$ cat config.mk
export PLATFORM = asap7
export DESIGN_NAME = mux2n1_arbiter
export DESIGN_NICKNAME = d
export VERILOG_FILES = /design/src/rtl/mux2n1_arbiter.sv
export SDC_FILE = /design/constraint.sdc
export NUM_CORES = 1
export LEC_CHECK = 0
export BUFFER_PORTS_ARGS = -buffer_cell BUFx2_ASAP7_75t_R
export CORE_MARGIN = 1
export CORE_UTILIZATION = 30
export CORNER = BC
export DETAILED_ROUTE_END_ITERATION = 6
export GPL_TIMING_DRIVEN = 0
export PLACE_DENSITY_LB_ADDON = 0.12
export SYNTH_ARGS = -nofsm -noshare
export SYNTH_HDL_FRONTEND = slang
export SYNTH_SLANG_ARGS = --single-unit
$ cat constraint.sdc
# times in ps, capacitances in fF
create_clock -name Clock -period 390 [get_ports Clock]
set_input_delay 39 -clock Clock [delete_from_list [all_inputs] [get_ports Clock]]
set_output_delay 39 -clock Clock [all_outputs]
set_load 3 [all_outputs]
$ cat src/rtl/mux2n1_arbiter.sv
// Round-robin two-source arbiter that owns the 2:1 operand mux select and registers the granted data.
// Optional MUX2N1_ARB_HOLD_LIMIT_EN caps consecutive beats per ownership when the other source waits.
module mux2n1_arbiter #(
  parameter int unsigned WIDTH    = 4,
  parameter int unsigned MAX_HOLD = 8
) (
  input  logic             Clock,
  input  logic             Reset,
  input  logic             Req0,
  input  logic [WIDTH-1:0] Input0,
  input  logic             Req1,
  input  logic [WIDTH-1:0] Input1,
  input  logic             Ready,
  output logic             Gnt0,
  output logic             Gnt1,
  output logic             Ack0,
  output logic             Ack1,
  output logic             Sel,
  output logic [WIDTH-1:0] Out,
  output logic             Valid
);

  localparam logic [1:0] IDLE = 2'd0;
  localparam logic [1:0] OWN0 = 2'd1;
  localparam logic [1:0] OWN1 = 2'd2;

  if (MAX_HOLD < 1 || MAX_HOLD > 15) begin : g_bad_max_hold
    $error("mux2n1_arbiter: MAX_HOLD must be in 1..15");
  end

  logic [1:0]       state_q, state_d;
  logic             last_q, last_d;
  logic [WIDTH-1:0] out_q, out_d;
  logic             valid_q, valid_d;
  logic             free;

  assign Gnt0  = (state_q == OWN0);
  assign Gnt1  = (state_q == OWN1);
  assign Sel   = Gnt1;
  assign free  = !valid_q || Ready;
  assign Ack0  = Gnt0 && Req0 && free;
  assign Ack1  = Gnt1 && Req1 && free;
  assign Out   = out_q;
  assign Valid = valid_q;

`ifdef MUX2N1_ARB_HOLD_LIMIT_EN
  localparam logic [3:0] HOLD_LAST = 4'(MAX_HOLD - 1);

  logic [3:0] hold_q, hold_d;
  logic       hold_hit;

  assign hold_hit = (hold_q == HOLD_LAST);
`endif

  always_comb begin
    state_d = state_q;
    last_d  = last_q;
    case (state_q)
      IDLE: begin
        // On a tie, the source that was not served last wins.
        if (Req0 && Req1) begin
          if (last_q) begin
            state_d = OWN0;
            last_d  = 1'b0;
          end else begin
            state_d = OWN1;
            last_d  = 1'b1;
          end
        end else if (Req0) begin
          state_d = OWN0;
          last_d  = 1'b0;
        end else if (Req1) begin
          state_d = OWN1;
          last_d  = 1'b1;
        end
      end
      OWN0: begin
        if (!Req0) begin
          if (Req1) begin
            state_d = OWN1;
            last_d  = 1'b1;
          end else begin
            state_d = IDLE;
          end
        end
`ifdef MUX2N1_ARB_HOLD_LIMIT_EN
        else if (Ack0 && hold_hit && Req1) begin
          state_d = OWN1;
          last_d  = 1'b1;
        end
`endif
      end
      OWN1: begin
        if (!Req1) begin
          if (Req0) begin
            state_d = OWN0;
            last_d  = 1'b0;
          end else begin
            state_d = IDLE;
          end
        end
`ifdef MUX2N1_ARB_HOLD_LIMIT_EN
        else if (Ack1 && hold_hit && Req0) begin
          state_d = OWN0;
          last_d  = 1'b0;
        end
`endif
      end
      default: state_d = IDLE;
    endcase
  end

`ifdef MUX2N1_ARB_HOLD_LIMIT_EN
  always_comb begin
    hold_d = hold_q;
    if (state_d != state_q) begin
      hold_d = '0;
    end else if ((Ack0 || Ack1) && hold_q != 4'hF) begin
      hold_d = hold_q + 4'd1;
    end
  end
`endif

  always_comb begin
    out_d   = out_q;
    valid_d = valid_q;
    if (Ack0) begin
      out_d   = Input0;
      valid_d = 1'b1;
    end else if (Ack1) begin
      out_d   = Input1;
      valid_d = 1'b1;
    end else if (free) begin
      valid_d = 1'b0;
    end
  end

  always_ff @(posedge Clock or posedge Reset) begin
    if (Reset) begin
      state_q <= IDLE;
      last_q  <= 1'b1;
      out_q   <= '0;
      valid_q <= 1'b0;
    end else begin
      state_q <= state_d;
      last_q  <= last_d;
      out_q   <= out_d;
      valid_q <= valid_d;
    end
  end

`ifdef MUX2N1_ARB_HOLD_LIMIT_EN
  always_ff @(posedge Clock or posedge Reset) begin
    if (Reset) begin
      hold_q <= '0;
    end else begin
      hold_q <= hold_d;
    end
  end
`endif

endmodule

* Word-level counts from Yosys, hierarchy flattened
Cells that the tools add are included.
Storage, ports and cells: flip-flop bits (word level) 8, input port bits 13
Operators by class: equal/unequal tests 6, mux-type cells 22, reduce and logical (&&, ||, !) cells 13
Operators by type and width (count):
- two-way mux 2 bit | 7
- two-way mux 1 bit | 11
- two-way mux 4 bit | 2
- != test 2 bit (second input constant) | 3
- case mux 2 bit (3 select lines) | 1
- nonzero test 3 bit | 2
- logical AND 1 bit | 5
- != test 4 bit (second input constant) | 1
- AND reduction 4 bit | 1
- case mux 1 bit (3 select lines) | 1
- AND reduction 3 bit | 1
- == test 2 x 1 -> 1 bit (second input constant) | 1
- == test 2 bit (second input constant) | 1
- logical NOT 2 bit | 1
- nonzero test 2 bit | 1
- logical NOT 1 bit | 1
- logical OR 1 bit | 1

* Depth between registers and ports, before layout
Gate-level depths: netlist (run 1).
depth after elaboration 5, gate-level depth with buffers 4, depth with buffers taken out 4

* Worst setup path after synthesis (run 1)
OpenSTA, ideal clock, no wires.
kind register to output, from register state_q[1], to output Ack1, data arrival time 111.9 ps, path slack 239.1 ps, cell stages (with the launch flop) 4, buffers on the path 0, cell sequence DFFASRHQNx1 INVx4 AND3x1 AND2x2
Between the ends: word-level cells in the longest chain between the ends 3
RTL lines:
- start: declaration | RTL line 31 | logic [1:0] state_q, state_d;
- start signal: assignment | RTL line 145 | state_q <= state_d;
- == test 2 bit | RTL line 38 | assign Gnt1 = (state_q == OWN1);
- logical AND 1 bit (2 in a row) | RTL line 42 | assign Ack1 = Gnt1 && Req1 && free;
- end: declaration | RTL line 17 | output logic Ack1,
No other way between the ends.

* Worst setup path in the final report (run 1)
Same ends and word-level chain as after synthesis.

==> results_dict.tcl, run 1 <==
set metrics [dict create \
    syn_area_sq_um 6.765 \
    finalPower_mw 0.1307 \
    fin_setup_tns_ps 0 \
    drc 0 \
    ys_types 18 \
    drtIter0Drc 16 \
    yosysMostFrequentCell "INVx1" \
    synthDominantCellAreaShare 0.4483 \
    ir_drop_uv 3629 \
    synth_top_flop_cell "DFFASRHQNx1" \
    die-area_sq_um 45.54 \
    routed_via_density 4.956 \
    postCtsSetupBuffers 0 \
    num_antenna_cells 0 \
    grt_pass1_wl_um 245 \
    crit_path_end_kind "output port" \
    ant_nets 0 \
    area_growth_pct 46.12 \
    critPathLaunchType "register" \
    gp_congestion 0.4767 \
    drive_above_1_share 0.5375 \
    netlist_top_cells_area "DFFASRHQNx1 (45%), AO22x2 (8.6%), AO32x1 (6.9%)" \
    first_global_vias 593 \
    async_flop_share 1.000 \
    max_cap_viol_count 0 \
    synth_seq_cells 8 \
    cts.clk_slew.worst_paths_ps 12 \
    die_h_um 6.748 \
    port_buffers 22 \
    pin_count 23 \
    overflow 0 \
    clockBufferDepth 2 \
    slew_viol_final 0 \
    clockRootBuffer "BUFx2" \
    hold_viol 0 \
    die_w_um 6.748 \
    syn-instance-count 48 \
    core-area_sq_um 21.56 \
    max_freq_ghz 5.060 \
    period_share 0.5067 \
    cp.arrival_ps 159 \
    cts_buffers 3 \
    ctsResizeCount 0 \
    totalWireLength_um 146 \
    cp.required_ps 351 \
    tightest_slew_ps 51.74 \
    htree_levels 1 \
    skew_ps 1.170 \
    num_rows 17 \
    grt_max_degree 10 \
    worstSetupPathType "register to output port" \
    leakage_nw 4.525 \
    syn_area_per_cell_sq_um 0.1409 \
    maxSlewHeadroom 0.8383 \
    nets 95 \
    vias 565 \
    cts.sinks 8 \
    timing.hold.ws_ps 20.82 \
    cts_tree "done" \
    setup_viol 0 \
    dp_hpwl_um 114.8 \
    status "completed" \
    synth_top_area_cell "DFFASRHQNx1" \
    wl_per_cell_um 1.281 \
    grt_usage 0.04557 \
    yosysWarningCount 1 \
    power.density_mw_per_mm2 13220 \
    critPathMaxFanout 5 \
    rsz0062_at_grt "false" \
    hold_buffers 0 \
    clk_latency_ps 28 \
    period_minus_slack_ps 197.6 \
    synth_common_cells "INVx1 (9), DFFASRHQNx1 (8)" \
    holdCritPathClass "primary input to asynchronous set/reset pin" \
    firstDrtPassIters 2 \
    seq_area_frac_synth 0.4483 \
    start_util 0.3137 \
]
## cells by family after synthesis
kind of cell           count (synthesis)  synth area share
DFF                                    8            0.4483
AOI/OAI and AO/OA                     17            0.2888
and+or+nand+nor                       10            0.1616
buffers and inverters                 12           0.09483
other                                  1          0.006466
## sequential cells by signal, summed over array words and instances, names as in the netlist
| register | count |
|---|---|
| Out | 4 |
| Valid | 1 |
| last_q | 1 |
| state_q | 2 |
## per-stage QoR
| stage | cell area [sq um] | utilization | std cells | setup WS, ps |
|---|---|---|---|---|
| 6_report | 9.885 | 0.4584 | 114 | 192.4 |
| 5_1_grt | 9.885 | 0.4584 | 114 | 187.5 |
| 4_1_cts | 9.885 | 0.4584 | 114 | 191.5 |
| 3_5_place_dp | 9.667 | 0.4483 | 111 | 222.8 |
| 3_3_place_gp | 9.667 | 0.4483 | 111 | 222.8 |
| 2_1_floorplan | 7.071 | - | 55 | 239.1 |
## critical path, stage by stage, from the launching register on
cell and delay [ps]:
DFFASRHQNx1 58, INVx4 13, AND3x1 25, AND2x2 17, BUFx2 16
## path summary, 6_finish.rpt
kind | cells after the start | slack [ps] | to | start
worst max-delay path | 4 | 192 | Ack1 | state_q[1]$_DFFE_PP0P_
worst min-delay path | 2 | 21 | state_q[0]$_DFFE_PP0P_ | Reset
worst max register to register | 4 | 244 | Out[1]$_DFFE_PP0P_ | state_q[0]$_DFFE_PP0P_
worst min register to register | 2 | 49 | Out[2]$_DFFE_PP0P_ | Out[2]$_DFFE_PP0P_
max in group asynchronous | 2 | 343 | last_q$_DFFE_PP1P_ | Reset
min in group Clock | 3 | 30 | state_q[0]$_DFFE_PP0P_ | Req0
## cells in the final DEF, fill, tap and decap left out
master       instances
BUFx2               26
INVx1                9
DFFASRHQNx1          8
TIEHIx1              8
AO21x1               4
AO32x1               4
AO22x2               4
AND2x2               4
INVx4                2
OA21x2               2
OAI21x1              2
OA211x2              1
NOR2x1               1
AND3x1               1
AND3x4               1
OR2x2                1
AND2x4               1
OR3x4                1
## metal layers
| metal | wire length [um] | track usage | vias to the layer above |
|---|---|---|---|
| M1 | - | - | 220 |
| M2 | 56 | 0.09019 | 291 |
| M3 | 62 | 0.08059 | 37 |
| M4 | 15 | 0.02599 | 17 |
| M5 | 11 | 0.03054 | 0 |
| M6 | 0 | 0 | 0 |
| M7 | 0 | 0 | - |
## power by group
| part | internal (mW) | switching (mW) |
|---|---|---|
| Combinational | 0.0316 | 0.0308 |
| Clock | 0.0103 | 0.0107 |
| Sequential | 0.0414 | 0.00584 |
| Total | 0.0834 | 0.0473 |
## cell type report
cell class                 instances  area (sq um)
fill                             127         11.68
multi-input combinational         27         3.047
sequential                         8         3.033
timing repair buffer              22         1.604
tap                               34        0.9914
inverter                          11        0.5686
tie                                8        0.3499
clock buffer                       3        0.2187
buffer                             1       0.07290
No activity file was read; power rests on OpenSTA's default activity.
==> run 2, diff against run 1 <==
Clock period 390 ps to 180 ps, I/O delays scaled along.
==> run 2 against run 1 <==
Via count increased by 1.1%. Highest routed layer unchanged. The flow now finishes with violations (hold timing). Largest cell class unchanged. Critical endpoint is now Ack0. Non-clock buffer count is 1 higher. Clock power up 120%.
==> results_dict.tcl, run 2 (synthesis gave the netlist of run 1 again) <==
set metrics [dict create \
    ir_drop_uv 7863 \
    cts.clk_slew.worst_paths_ps 12 \
    stdcell_count 115 \
    die_h_um 6.748 \
    fin_setup_tns_ps 0 \
    finalPower_mw 0.2851 \
    grt_usage 0.04557 \
    holdCritPathClass "primary input to asynchronous set/reset pin" \
    dr_wl_m3_um 63 \
    routed_via_density 4.965 \
    cp.required_ps 162 \
    ant_nets 0 \
    dp_hpwl_um 114.8 \
    wl_per_cell_um 1.270 \
    num_rows 17 \
    final_cell_mix "BUFx2 (26), INVx1 (9), DFFASRHQNx1 (8), TIEHIx1 (8)" \
    power.density_mw_per_mm2 28590 \
    nets 96 \
    port_buffers 22 \
    critPathBufInv 2 \
    worstPathCellList "INVx4 -> AND3x4 -> AND2x2 -> BUFx2" \
    grt_max_degree 10 \
    violations "hold timing" \
    clockBufferDepth 2 \
    leakage_nw 4.606 \
    hold_viol 2 \
    maxSlewHeadroom 0.8383 \
    skew_ps 1.128 \
    setup_viol 0 \
    gp_congestion 0.4767 \
    overflow 0 \
    pin_count 23 \
    slowest_stage "DFFASRHQNx1" \
    die_w_um 6.748 \
    path_delay_family "flip-flops" \
    rsz0062_at_grt "false" \
    start_util 0.3137 \
    cts_buffers 3 \
    status "finished, violations left" \
    final_common_cell "BUFx2" \
    largest_reg_flops 4 \
    worstSetupPathType "register to output port" \
    seq_area_sq_um 3.033 \
    final_area_sq_um 9.973 \
    cts_tree "done" \
    slew_viol_final 0 \
    totalWireLength_um 146 \
    crit_path_end_kind "output port" \
    clk_latency_ps 27 \
    tightest_slew_ps 51.73 \
    n_fill_cell 126 \
    multi_input_area_sq_um 3.047 \
    m4WireLength_um 15 \
    drtIter0Drc 20 \
    period_share 0.9709 \
    core-area_sq_um 21.56 \
    post_dp_cell_area_sq_um 9.667 \
    max_cap_viol_count 0 \
    maxUsedRoutingLayer "M5" \
    drt-m2-wl_um 56 \
    htree_levels 1 \
    fin_ws_ps 5.246 \
    crit_path_max_incr_delay_ps 59 \
    num_antenna_cells 0 \
    period_minus_slack_ps 174.8 \
    ctsResizeCount 0 \
    final_util 0.4625 \
    cp.arrival_ps 157 \
    grt_pass1_wl_um 245 \
    dp_cells 111 \
    die-area_sq_um 45.54 \
    firstDrtPassIters 2 \
    area_growth_pct 47.42 \
    cts.sinks 8 \
    critPathLaunchType "register" \
    clockRootBuffer "BUFx2" \
    place_ws_ps 33.82 \
    vias 571 \
    critPathMaxFanout 7 \
    timing.hold.ws_ps -0.1490 \
    drc 0 \
    first_global_vias 593 \
    drive_above_1_share 0.5432 \
    max_freq_ghz 5.722 \
]
-- run 2: repair_timing --
action,4_1_cts,5_1_grt
setup buffers,0,1
hold buffers,0,0
setup endpoints to repair,0,1
-- run 2: where the power goes --
part / internal, mW / switching [mW]
Combinational: 0.0700 / 0.0674
Clock: 0.0224 / 0.0232
Sequential: 0.0897 / 0.0124
Total: 0.182 / 0.103
-- run 2: area by class of cell --
cell class              instances  area share
plain buffers                   1    0.007310
clock buffers                   3     0.02193
inverters                      11     0.05702
multi-input cells              27      0.3056
flip-flops and latches          8      0.3041
well taps                      34     0.09942
tie cells                       8     0.03509
repair buffers                 23      0.1696
-- run 2: path summary, 6_finish.rpt --
path	to	depth (start not counted)	slack (ps)	startpoint
max in group asynchronous	last_q$_DFFE_PP1P_	2	154	Reset
worst max-delay path	Ack0	4	5	state_q[0]$_DFFE_PP0P_
worst max register to register	Out[1]$_DFFE_PP0P_	4	34	state_q[0]$_DFFE_PP0P_
worst min register to register	Out[0]$_DFFE_PP0P_	2	49	Out[0]$_DFFE_PP0P_
min in group Clock	state_q[0]$_DFFE_PP0P_	3	9	Req0
worst min-delay path	state_q[0]$_DFFE_PP0P_	2	-0.1	Reset
-- run 2: per-layer routing --
metal	up-vias	GRT usage
M7	-	0
M6	0	0
M5	0	0.03054
M4	17	0.02599
M3	35	0.08059
M2	297	0.09019
M1	222	-
